**src/rtl/ir_grid_pkg.sv**
```systemverilog
// Shared constants and index helpers for the 5x5 IR sensor grid.
// Cell index = row*GRID_DIM + col.
package ir_grid_pkg;

  localparam int GRID_DIM = 5;
  localparam int N_CELLS  = 25;
  localparam int IDX_W    = 5;

  function automatic logic [2:0] idx_row(input logic [IDX_W-1:0] idx);
    logic [2:0] row;
    case (idx) inside
      [5'd0 : 5'd4]:   row = 3'd0;
      [5'd5 : 5'd9]:   row = 3'd1;
      [5'd10 : 5'd14]: row = 3'd2;
      [5'd15 : 5'd19]: row = 3'd3;
      default:         row = 3'd4;
    endcase
    return row;
  endfunction

  function automatic logic [2:0] idx_col(input logic [IDX_W-1:0] idx);
    logic [IDX_W-1:0] row_base;
    row_base = IDX_W'(idx_row(idx)) * IDX_W'(GRID_DIM);
    return 3'(idx - row_base);
  endfunction

  // Bit i set when cell i is a 4-neighbour of idx.
  function automatic logic [N_CELLS-1:0] adj_mask(input logic [IDX_W-1:0] idx);
    logic [N_CELLS-1:0] mask;
    logic [2:0] row;
    logic [2:0] col;
    row  = idx_row(idx);
    col  = idx_col(idx);
    mask = '0;
    if (col != 3'd0) mask[idx - 5'd1] = 1'b1;
    if (col != 3'(GRID_DIM - 1)) mask[idx + 5'd1] = 1'b1;
    if (row != 3'd0) mask[idx - 5'(GRID_DIM)] = 1'b1;
    if (row != 3'(GRID_DIM - 1)) mask[idx + 5'(GRID_DIM)] = 1'b1;
    return mask;
  endfunction

endpackage

```
**src/rtl/ir_debounce.sv**
```systemverilog
// Per-cell IR conditioning: two-flop synchroniser into a saturating
// low-time counter; stable is high once the line has been low long enough.
module ir_debounce
  import ir_grid_pkg::*;
#(
  parameter int DEBOUNCE_CYCLES = 50000,
  parameter int CNT_W           = 16
) (
  input  logic clk,
  input  logic resetn,
  input  logic raw,
  input  logic clr,
  output logic stable
);

  localparam logic [CNT_W-1:0] CNT_MAX = CNT_W'(DEBOUNCE_CYCLES);

  logic             sync1;
  logic             s;
  logic [CNT_W-1:0] cnt;

  always_ff @(posedge clk) begin
    if (!resetn) begin
      sync1 <= 1'b1;
      s     <= 1'b1;
      cnt   <= '0;
    end else begin
      sync1 <= raw;
      s     <= sync1;
      // The synchroniser keeps running through a round clear, so a held
      // cell restarts debounce immediately from zero.
      if (s || clr)
        cnt <= '0;
      else if (cnt != CNT_MAX)
        cnt <= cnt + CNT_W'(1);
    end
  end

  assign stable = (cnt == CNT_MAX);

endmodule

```
**src/rtl/ir_trace_latch.sv**
```systemverilog
// Latches debounced IR touches as traced cells and reports each new one.
// Optional build macro TRACE_ADJ_EN restricts grants to 4-neighbours of the last cell.
module ir_trace_latch
  import ir_grid_pkg::*;
#(
  parameter int DEBOUNCE_CYCLES = 50000,
  parameter int CNT_W           = 16
) (
  input  logic               clk,
  input  logic               resetn,
  input  logic [N_CELLS-1:0] ir_raw,
  input  logic               clear_trace,
  output logic [N_CELLS-1:0] ir_out,
  output logic               new_cell_valid,
  output logic [IDX_W-1:0]   new_cell_idx,
  output logic [IDX_W-1:0]   traced_count,
  output logic               all_traced
);

  logic [N_CELLS-1:0] stable;
  logic [N_CELLS-1:0] pending;
  logic [N_CELLS-1:0] traced;
  logic [N_CELLS-1:0] qualified;
  logic [N_CELLS-1:0] grant_vec;
  logic               has_grant;
  logic [IDX_W-1:0]   grant_idx;

  for (genvar i = 0; i < N_CELLS; i++) begin : g_cell
    ir_debounce #(
      .DEBOUNCE_CYCLES(DEBOUNCE_CYCLES),
      .CNT_W          (CNT_W)
    ) u_debounce (
      .clk   (clk),
      .resetn(resetn),
      .raw   (ir_raw[i]),
      .clr   (clear_trace),
      .stable(stable[i])
    );
  end

`ifdef TRACE_ADJ_EN
  logic first_done;

  always_comb begin
    qualified = pending;
    if (first_done)
      qualified = pending & adj_mask(new_cell_idx);
  end
`else
  assign qualified = pending;
`endif

  always_comb begin
    has_grant = 1'b0;
    grant_idx = '0;
    for (int i = N_CELLS - 1; i >= 0; i--) begin
      if (qualified[i]) begin
        has_grant = 1'b1;
        grant_idx = IDX_W'(i);
      end
    end
    grant_vec = has_grant ? (N_CELLS'(1) << grant_idx) : '0;
  end

  always_ff @(posedge clk) begin
    if (!resetn) begin
      pending        <= '0;
      traced         <= '0;
      new_cell_valid <= 1'b0;
      new_cell_idx   <= '0;
      traced_count   <= '0;
    end else if (clear_trace) begin
      pending        <= '0;
      traced         <= '0;
      new_cell_valid <= 1'b0;
      traced_count   <= '0;
    end else begin
      // Granted bit is masked last: its stable input is still high this cycle.
      pending        <= (qualified | (stable & ~traced)) & ~grant_vec;
      traced         <= traced | grant_vec;
      new_cell_valid <= has_grant;
      if (has_grant) begin
        new_cell_idx <= grant_idx;
        traced_count <= traced_count + IDX_W'(1);
      end
    end
  end

`ifdef TRACE_ADJ_EN
  always_ff @(posedge clk) begin
    if (!resetn || clear_trace)
      first_done <= 1'b0;
    else if (has_grant)
      first_done <= 1'b1;
  end
`endif

  assign ir_out     = ~traced;
  assign all_traced = (traced_count == IDX_W'(N_CELLS));

endmodule

```
**config.mk**
```make
export PLATFORM = asap7
export DESIGN_NAME = ir_trace_latch
export DESIGN_NICKNAME = d
export VERILOG_FILES = /design/src/rtl/ir_grid_pkg.sv /design/src/rtl/ir_debounce.sv /design/src/rtl/ir_trace_latch.sv
export SDC_FILE = /design/constraint.sdc
export NUM_CORES = 1
export LEC_CHECK = 0
export BUFFER_PORTS_ARGS = -buffer_cell BUFx2_ASAP7_75t_R
export CAP_MARGIN = 10
export CORE_AREA = 3 3 37 33.8
export CORNER = WC
export CTS_CLUSTER_SIZE = 20
export DETAILED_ROUTE_END_ITERATION = 6
export DIE_AREA = 0 0 40 36.8
export GPL_ROUTABILITY_DRIVEN = 0
export PLACE_DENSITY = 0.53
export SYNTH_ARGS = -nofsm -noshare
export SYNTH_HDL_FRONTEND = slang
export SYNTH_SLANG_ARGS = --single-unit
```
**constraint.sdc**
```tcl
# times in ps, capacitances in fF
create_clock -name clk -period 555 [get_ports clk]
set_clock_uncertainty 20 [all_clocks]
set_input_delay 111 -clock clk [delete_from_list [all_inputs] [get_ports clk]]
set_output_delay 111 -clock clk [all_outputs]
set_load 1 [all_outputs]
```
# Word-level counts from Yosys, hierarchy flattened
# Cells that the tools add are included.
# totals
ff_bits	511
inputBits	28
wordCells	269
# classes
n_addsub	26
n_eq_ne	51
n_shift	1
n_mux	51
n_bitwise	8
reduce_logical	52
# ops
operator	n
$add 16x1->16 const B	25
$eq 16x16->1 const B	25
$ne 16x16->1 const B	25
$mux 5	25
$reduce_or 2->1	26
$and 25x25->25	2
$not 25->25	2
$or 25x25->25	2
$logic_or 1x1->1	25
$mux 1	25
$mux 25	1
$shl 1x5->25 const A	1
$add 5x1->5 const B	1
$eq 5x5->1 const B	1
$not 1->1	2
$reduce_and 2->1	1

# Logic depth before layout (Yosys ltp)
# Gate-level depths: netlist of run 1.
# depth
word_depth	29
depth_mapped	9

# Cells and area by module
# Synthesis of run 1 repeated with hierarchy kept, for this count alone.
# hier_totals
cells_unflattened	2515
area_unflattened_um2	335.821
# modules_own_cells
module	instances	cells_each	area_per_inst_um2
ir_debounce	25	86	11.635
ir_trace_latch	1	365	44.950

# Worst setup path after synthesis of run 1
# Ideal clock, no wire load.
# synth_path
kind	reg-to-reg
from	reg g_cell[19].u_debounce.cnt[0]
to	reg g_cell[19].u_debounce.cnt[15]
t_arrival_ps	505.5
t_required_ps	505.6
setup_slack_ps	0.1
stages_incl_launch_ff	7
path_buffers	0
cell_sequence	DFFHQNx1 OR5x2 OR5x2 OR5x2 OR2x6 OAI21x1 AND3x2
# synth_between
elab_chain_len	1
# synth_rtl
item	line	source
start: declaration	ir_debounce.sv:20	logic [CNT_W-1:0] cnt;
start signal: assignment	ir_debounce.sv:35	cnt <= cnt + CNT_W'(1);
$add 16x1->16 / $ne 16x16->1 (equally long branches)	ir_debounce.sv:35, ir_debounce.sv:34	
# Parallel ways exist; a longest one is shown, timed or not.
# A chain may end at the register's enable or synchronous reset.

# Worst setup path in the final report of run 1
# layout_path
from	reg g_cell[19].u_debounce.cnt[4]
to	reg g_cell[19].u_debounce.cnt[15]
# Same word-level chain as after synthesis.

==> key figures, run 1 <==
Run status
  – Status: completed

Worst setup path
  – CP delay by family, top: simple AND/OR/NAND/NOR gates
  – Worst Path Buf+Inv: 0
  – Worst R2R End: g_cell[19].u_debounce.cnt[15]
  – CP Cell Sequence: OR5x2 -> OR5x2 -> OR5x2 -> OR2x6 -> OAI21x1 -> AND3x2
  – Critical Path Source: g_cell[19].u_debounce.cnt[4]
  – Reg2reg path depth: 6
  – Critical path destination: g_cell[19].u_debounce.cnt[15]
  – Worst path slowest cell: OR5x2
  – Critical path arrival: between 600 and 700 ps
  – CP most frequent cell: OR5x2
  – Setup crit start kind: register
  – Critical path depth: 6
  – CP Class: register to register
  – Setup slack on the worst flop-to-flop path: 26 ps
  – CP max FO: 4
  – Critical R2R Launch: g_cell[19].u_debounce.cnt[4]
  – Max stage delay on crit path: between 90 and 100 ps
  – Crit path capture type: register
  – Worst Path Required: 660 ps

Detailed routing
  – WL/cell: between 2 and 2.5 um
  – WL M2: ~2300 um
  – Post-route ant nets: 0
  – Total number of vias: 19600
  – Pre-antenna DRT Iters: 4
  – DR top layer: M5
  – WL M4: between 200 and 250 um
  – Total wire length: 5590 um
  – M3 wire length: 2900 um
  – Vias/cell: 7.09
  – Iter 0 DRT Violations: approximately 370
  – DRC: 0

Clock network
  – Post-CTS Hold Fix Bufs: 53
  – CTS Buf Count: 30
  – Htree depth: 1
  – CTS Buffer Depth: 3
  – Clock latency on the worst-skew pair: 150 ps
  – Clock transition at the registers of the reported paths: roughly 24 ps
  – Setup repair bufs after CTS: 0
  – CTS tree: done
  – CTS sink cnt: 511
  – CTS root buf: BUFx8
  – PostCTS Resize Cnt: 0

Synth
  – Sequential share of the synthesized area: 48.1%
  – Synth Flop Type: DFFHQNx1
  – Number of synthesized register bits: 511
  – Fraction of registers with async set/reset: 0%
  – Net count after synthesis: around 2300
  – Mean Syn Cell Area: about 0.13 um2
  – Synth area leader: DFFHQNx1
  – Share of the synthesized area in the top cell type: 48.1%
  – Top-count cell post-synth: DFFHQNx1
  – Synth cell types: 33
  – Cell area after synthesis: about 310 um2
  – Synth Instances: 2300
  – Post-synth top cells: 511 x DFFHQNx1, 376 x AND3x1, 305 x NAND2x1, 208 x OR2x2, 160 x INVx1
  – Area contributors post-synth: DFFHQNx1 48%, AND3x1 11%, NAND2x1 8.6%
  – Synth warn: 1

Global routing
  – Global-route wire length before repair: just under 9000 um
  – GR Overflow Total: 0
  – Largest net degree at the start of global routing: 28
  – Vias in the first global route: 18800
  – Total GRT Usage: roughly 4.4%

Power and ir drop
  – LEAKAGE: 4380 nW
  – Total power: roughly 1.5 mW
  – Worst vdd ir: 2520 uV
  – Pwr Density: about 4400 mW/mm2

Layout
  – Area Overhead vs Synth: 9.59%
  – # nets final: between 2000 and 2500
  – Layout cell share with drive strength beyond 1: a little over a quarter
  – ANT cells: 0

STA
  – Final Hold Fails: 0
  – Achievable frequency: approximately 1900 MHz
  – Tightest Pin Transition: ~200 ps
  – Setup TNS Final: 0 ps
  – Final hold slack: about 28 ps
  – Period utilisation layout: between 90 and 100%
  – Final setup viols: 0
  – Fin. max-slew vios: 0
  – Unrepaired setup endpoints after global routing: no
  – Min cycle time layout: approximately 530 ps
  – Relative slew margins: 36.8%

Floorplan
  – Core ar.: between 0.001 and 0.0015 mm2
  – IO Pins: between 60 and 70
  – Die W: 40 um
  – Initial Utilization: between 20 and 30%
  – Die height: 36.8 um
  – DIE AREA: 0.00147 mm2
  – # rows: 113

Worst hold path
  – Hold Path Class: input pin to register

Place
  – Final HPWL DP: roughly 4100 um
  – # port buffers: 64

Job
  – Max_cap viols: 0
## metrics by stage
stage               util [%]  setup WS, ps  std cells  area, um2
global placement        31.3          28.9       2667        325
global route            32.8          18.1       2764        340
finish                  32.8          25.6       2764        340
detailed placement      31.3          28.9       2667        325
CTS                     32.8          25.9       2764        340
floorplan                  -        0.0814       2300        310
## worst min-delay path by stage
stage	from	end	slack, ps	depth (start not counted)
after CTS	resetn	g_cell[17].u_debounce.s	19	4
after global placement	g_cell[2].u_debounce.sync1	g_cell[2].u_debounce.s	49	1
after floorplan	g_cell[0].u_debounce.sync1	g_cell[0].u_debounce.s	47	1
final	clear_trace	new_cell_idx[3]	28	3
after global routing	ir_raw[16]	g_cell[16].u_debounce.sync1	19	4
after detailed placement	g_cell[24].u_debounce.sync1	g_cell[24].u_debounce.s	49	1
## layout by cell type (no fill, tap or decap), types with 3 or more instances in the layout
cell type / instances
AND2x2: 73
AND3x1: 376
AND4x1: 70
AND5x1: 40
AO21x1: 37
AO32x1: 14
AOI21x1: 6
BUFx16f: 28
BUFx2: 220
BUFx3: 6
BUFx8: 3
DFFHQNx1: 511
INVx1: 158
NAND2x1: 305
NOR2x1: 38
OA211x2: 29
OA21x2: 11
OAI21x1: 60
OAI22x1: 6
OR2x2: 208
OR3x1: 136
OR4x1: 10
OR5x1: 48
OR5x2: 3
XNOR2x2: 17
XOR2x2: 42
## worst register-to-register path: stages (launching register included)
cell      delay (ps)
DFFHQNx1          92
OR5x2             93
OR5x2             90
OR5x2             98
OR2x6             49
OAI21x1           19
AND3x2            44
## sequential cells by signal, indices dropped and copies added, names as in the netlist
register / cells
g_cell.u_debounce.cnt: 400
g_cell.u_debounce.s: 25
g_cell.u_debounce.sync1: 25
pending: 25
traced: 25
new_cell_idx: 5
traced_count: 5
new_cell_valid: 1
## final cells by class
class | instances | area, um2
fill | 4616 | 697
sequential | 511 | 149
multi-input combinational | 1543 | 148
timing repair buffer | 223 | 16.5
clock buffer | 42 | 11.0
tap | 283 | 8.25
inverter | 160 | 7.03
clock inverter | 2 | 0.146
## report_power, final
part	total [mW]	internal, mW	leakage, nW	switching [mW]
Sequential	0.866	0.863	1320	0.00181
Clock	0.613	0.327	238	0.285
Combinational	0.0280	0.0121	2820	0.0131
## kinds of logic (layout without fill, tap and decap cells)
kind of cell              Yosys count  in the layout  synth area share, %
xor gates and xnor gates           61             61                 3.17
AOI/OAI and AO/OA                 169            169                 6.09
and+or+nand+nor                  1313           1313                 38.4
buffers and inverters             246            427                 4.28
DFF                               511            511                 48.1
## per-layer routing
| metal | GRT usage [%] | vias up |
|---|---|---|
| M5 | 1.00 | 0 |
| M2 | 9.65 | 10800 |
| M3 | 9.73 | 514 |
| M7 | 0 | - |
| M1 | - | 8191 |
| M4 | 0.700 | 131 |
| M6 | 0 | 0 |
Power figures use the tool's default switching activity.
==> run 2, diff against run 1 <==
Settings changed: CORE_AREA 3 3 37 33.8 to 2.5 2.5 36.5 33.3, DIE_AREA 0 0 40 36.8 to 0 0 39 35.8, SETUP_SLACK_MARGIN from default to 50.0.
==> run 2 against run 1 <==
Die area is 5.1% lower. Clock power is 2% lower. First-iteration DRC count is 20% higher. Sequential share of layout area is 0.72 points lower. Final cell count is 2.8% higher. Non-clock buffer count is 80 higher. Via count is 2.3% higher. Core utilization is 0.60 points higher. Sequential power hardly changed. Global-route usage is 0.35 points higher. Final area is 1.7% higher. Largest power group unchanged.
==> key figures, run 2 (same netlist as run 1, synthesis figures left out) <==
Worst setup path
  – Critical path arrival: a little over 600 ps
  – Worst Path Required: between 600 and 700 ps
  – Crit path capture type: register
  – CP max FO: 4
  – Reg2reg path depth: 6
  – Critical Path Source: g_cell[19].u_debounce.cnt[0]
  – CP Class: register to register
  – Critical R2R Launch: g_cell[19].u_debounce.cnt[0]
  – Worst R2R End: g_cell[19].u_debounce.cnt[15]
  – Setup crit start kind: register
  – Critical path destination: g_cell[19].u_debounce.cnt[15]
  – Setup slack on the worst flop-to-flop path: between 50 and 60 ps

Clock network
  – CTS Buffer Depth: 3
  – CTS Buf Count: 30
  – Htree depth: 1
  – Clock transition at the registers of the reported paths: approximately 25 ps
  – CTS sink cnt: around 510
  – Clock latency on the worst-skew pair: ~150 ps
  – CTS root buf: BUFx8
  – CTS tree: done

STA
  – Setup TNS Final: 0 ps
  – Tightest Pin Transition: ~210 ps
  – Final worst slack: approximately 52 ps
  – Final setup viols: 0
  – Achievable frequency: between 1500 and 2000 MHz
  – Fin. max-slew vios: 0
  – Min cycle time layout: between 500 and 600 ps
  – Relative slew margins: approximately 34%
  – Unrepaired setup endpoints after global routing: yes
  – Final Hold Fails: 0
  – Period utilisation layout: around nine tenths

Power and ir drop
  – Total power: 1.49 mW
  – Pwr Density: ~4300 mW/mm2
  – LEAKAGE: between 4000 and 5000 nW
  – Worst vdd ir: 2240 uV

Floorplan
  – IO Pins: 65
  – Initial Utilization: roughly 30%
  – DIE AREA: roughly 0.0014 mm2
  – Die height: around 36 um
  – # rows: roughly 110
  – Core ar.: approximately 0.0010 mm2
  – Die W: 39 um

Layout
  – Area of the multi-input gates: approximately 150 um2
  – Commonest non-fill, non-tap cell in the layout: DFFHQNx1
  – Max reg flops: 400
  – Commonest non-fill, non-tap cells in the layout: 511 x DFFHQNx1, 375 x AND3x1, 305 x NAND2x1, 297 x BUFx2, 207 x OR2x2
  – Area Overhead vs Synth: 11.4%
  – Register bank with the most flops: g_cell.u_debounce.cnt
  – Fill count: between 4000 and 5000
  – # nets final: approximately 2600
  – Layout cell share with drive strength beyond 1: between 20% and 30%
  – Register area: 149 um2
  – Final std cells w/o fill: around 2800
  – ANT cells: 0

Detailed routing
  – Post-route ant nets: 0
  – Vias/cell: between 7 and 8
  – M3 wire length: around 2700 um
  – Total number of vias: ~20000
  – Iter 0 DRT Violations: approximately 450
  – WL/cell: roughly 2.0 um
  – WL M4: 492 um
  – Pre-antenna DRT Iters: 4
  – WL M2: about 2500 um
  – Total wire length: roughly 5800 um
  – DRC: 0

Worst hold path
  – Hold Path Class: input pin to register
  – Hold Path Origin: resetn

Global routing
  – Global-route wire length before repair: between 9000 and 10000 um
  – GR Overflow Total: 0
  – Total GRT Usage: about 4.7%
  – Vias in the first global route: 18700
  – Largest net degree at the start of global routing: 34

Place
  – Dpl ws: about 30 ps
  – # port buffers: between 60 and 70
  – Final HPWL DP: between 4000 and 5000 um
  – Placed cell count: approximately 2700

Job
  – Max_cap viols: 0

Run status
  – Status: completed
run 2: cell type report:
cell class	instances	share of cell area [%]
tap	283	2.39
clock inverter	2	0.114
multi-input combinational	1543	42.8
inverter	160	2.03
timing repair buffer	303	6.48
clock buffer	40	3.04
sequential	511	43.1
run 2: timing repair:
item	CTS	global route
hold buffers	50	1
endpoints found under the hold margin	26	1
setup endpoints to repair	14	42
resized for setup	0	4
setup buffers	18	63
pin swaps	4	30
run 2: worst min path at each step:
| stage | end | depth (start not counted) |
|---|---|---|
| 2_1_floorplan | g_cell[0].u_debounce.s | 1 |
| 5_1_grt | new_cell_idx[2] | 2 |
| 3_5_place_dp | g_cell[24].u_debounce.s | 1 |
| 6_report | new_cell_idx[2] | 2 |
| 4_1_cts | g_cell[0].u_debounce.sync1 | 3 |
| 3_3_place_gp | g_cell[8].u_debounce.s | 1 |
run 2: stage by stage:
| stage | util, % | hold WS [ps] | instance area (um2) |
|---|---|---|---|
| global placement | 31.4 | 48.4 | 325 |
| floorplan | - | 47.4 | 310 |
| detailed placement | 31.4 | 47.8 | 325 |
| global route | 33.4 | 10.1 | 345 |
| finish | 33.4 | 19.5 | 345 |
| CTS | 32.9 | 0.256 | 341 |
run 2: worst max-delay path, cell delays in order (launching register included):
cell	delay, ps
DFFHQNx1	79
OR5x2	91
OR5x2	86
OR5x2	93
OR2x6	48
OAI21x1	19
AND3x2	44
run 2: power breakdown:
part | internal, mW | switching [mW] | total (mW) | leakage (nW)
combinational | 0.0118 | 0.0132 | 0.0280 | 2950
sequential | 0.863 | 0.00186 | 0.866 | 1320
clock | 0.313 | 0.286 | 0.599 | 229
run 2: per-layer routing:
metal	share of wire (%)	vias up	track usage, %
M6	0	0	0
M1	-	8349	-
M4	8.5	84	1.67
M2	43	10900	11.2
M5	1.9	0	0.665
M3	47	679	9.45
M7	0	-	0
==> run 3, diff against run 2 <==
Settings changed: CORE_AREA 2.5 2.5 36.5 33.3 to 2.5 2.5 41.1 29.7, CTS_CLUSTER_DIAMETER from default to 30, DIE_AREA 0 0 39 35.8 to 0 0 43.6 32.2.
==> run 3 against run 2 <==
Setup slack got worse by 14 ps. Non-clock buffer count rose by 12. Final area fell by 0.52%. Highest routed layer unchanged.
==> key figures, run 3 (same netlist as run 1, synthesis figures left out) <==
Power and ir drop
  – Worst vdd ir: about 1800 uV
  – LEAKAGE: roughly 4500 nW
  – Pwr Density: 4200 mW/mm2

Worst setup path
  – CP Cell Sequence: OR5x2 -> OR5x2 -> OR5x2 -> OR2x6 -> OAI21x1 -> AND3x2
  – Crit path capture type: register
  – CP delay by family, top: simple AND/OR/NAND/NOR gates
  – Worst Path Buf+Inv: 0
  – Setup crit start kind: register
  – CP Class: register to register
  – Critical path arrival: 612 ps
  – Max stage delay on crit path: 97 ps
  – Worst path slowest cell: OR5x2
  – Worst Path Required: about 650 ps
  – CP max FO: 4
  – CP most frequent cell: OR5x2

Detailed routing
  – DRC: 0
  – Vias/cell: approximately 7.2
  – Total number of vias: around 20000
  – WL/cell: between 2 and 2.5 um
  – Pre-antenna DRT Iters: 4
  – Post-route ant nets: 0
  – Iter 0 DRT Violations: around 480
  – Total wire length: slightly below 6000 um

Job
  – Max_cap viols: 0

Clock network
  – Clock transition at the registers of the reported paths: around 23 ps
  – CTS tree: done
  – CTS Buf Count: 29
  – Htree depth: 1
  – Clock latency on the worst-skew pair: 149 ps
  – CTS Buffer Depth: 3
  – CTS root buf: BUFx8
  – CTS sink cnt: 511

STA
  – Tightest Pin Transition: 217 ps
  – Fin. max-slew vios: 0
  – Period utilisation layout: around 93%
  – Achievable frequency: between 1500 and 2000 MHz
  – Final Hold Fails: 0
  – Setup TNS Final: 0 ps
  – Min cycle time layout: roughly 520 ps
  – Relative slew margins: around a third
  – Final worst slack: approximately 38 ps
  – Final setup viols: 0
  – Unrepaired setup endpoints after global routing: yes

Layout
  – Final std cells w/o fill: 2810
  – Register bank with the most flops: g_cell.u_debounce.cnt
  – Area Overhead vs Synth: 10.8%
  – ANT cells: 0
  – Max reg flops: 400
  – Commonest non-fill, non-tap cells in the layout: 511 x DFFHQNx1, 376 x AND3x1, 307 x BUFx2, 305 x NAND2x1, 208 x OR2x2
  – Layout cell share with drive strength beyond 1: ~29%
  – Commonest non-fill, non-tap cell in the layout: DFFHQNx1
  – # nets final: 2588

Floorplan
  – Initial Utilization: about 30%
  – DIE AREA: around 0.0014 mm2
  – Die W: roughly 44 um
  – Core ar.: 0.00104 mm2
  – Die height: about 32 um
  – IO Pins: 65
  – # rows: 100

Place
  – # port buffers: 64
  – Dpl ws: around 32 ps
  – Final HPWL DP: about 4200 um
  – Placed cell count: roughly 2600

Global routing
  – Largest net degree at the start of global routing: 27
  – GR Overflow Total: 0
  – Vias in the first global route: about 19000
  – Global-route wire length before repair: ~9100 um
  – Total GRT Usage: roughly 4.8%

Worst hold path
  – Hold Path Class: input pin to register

Run status
  – Status: completed
run 3: changes by cell type in the layout (fill, tap and decap cells not counted), sizes merged:
cell | previous run | this run
INV | 161 | 160
BUF | 343 | 344
run 3: path summary, 6_finish.rpt:
path | startpoint | endpoint | slack (ps) | cells past startpoint
min | resetn | g_cell[20].u_debounce.s | 19 | 3
min reg2reg | g_cell[14].u_debounce.sync1 | g_cell[14].u_debounce.s | 40 | 1
max | g_cell[19].u_debounce.cnt[4] | g_cell[19].u_debounce.cnt[15] | 38 | 6
max reg2reg | g_cell[19].u_debounce.cnt[4] | g_cell[19].u_debounce.cnt[15] | 38 | 6
run 3: repair_timing:
action | in CTS | in global routing
hold endpoints to repair | 28 | 3
cloned | 0 | 0
hold buffers | 49 | 3
pin swaps | 5 | 21
resized for setup | 0 | 4
setup buffers | 12 | 83
endpoints found under the setup margin | 11 | 40
run 3: final cells by class:
| cell class | instances | area, um2 |
|---|---|---|
| clock buffer | 29 | 8.86 |
| clock inverter | 1 | 0.350 |
| fill | 4535 | 697 |
| inverter | 160 | 7.04 |
| multi-input combinational | 1543 | 148 |
| sequential | 511 | 149 |
| tap | 251 | 7.32 |
| timing repair buffer | 315 | 23.2 |
run 3: where the power goes:
| group | switching, mW | internal, mW | leakage, nW |
|---|---|---|---|
| registers | 0.00178 | 0.863 | 1320 |
| logic | 0.0133 | 0.0120 | 2960 |
| clock network | 0.278 | 0.269 | 196 |
run 3: routing by layer:
layer  GRT usage (%)  vias up  wire [um]
M1                 -     8358          -
M2              11.4    11200       2520
M3              9.92      650       2850
M4             0.861      121        272
M5             0.719        0        140
M6                 0        0          0
M7                 0        -          0
run 3: worst reg2reg max path, delay by kind of cell, from the launching register on:
family          cells  stage delay [ps]
compound gates      1               19
simple gates        5              367
flops               1               82
run 3: stage by stage:
step	cell area (um2)	util, %	hold WS [ps]	total power, mW
4_1_cts	337	32.4	0.0418	1.45
5_1_grt	344	33.0	12.8	1.48
3_5_place_dp	324	31.1	47.8	0.919
2_1_floorplan	310	-	47.4	0.912
3_3_place_gp	324	31.1	47.6	0.919
6_report	344	33.0	19.0	1.44
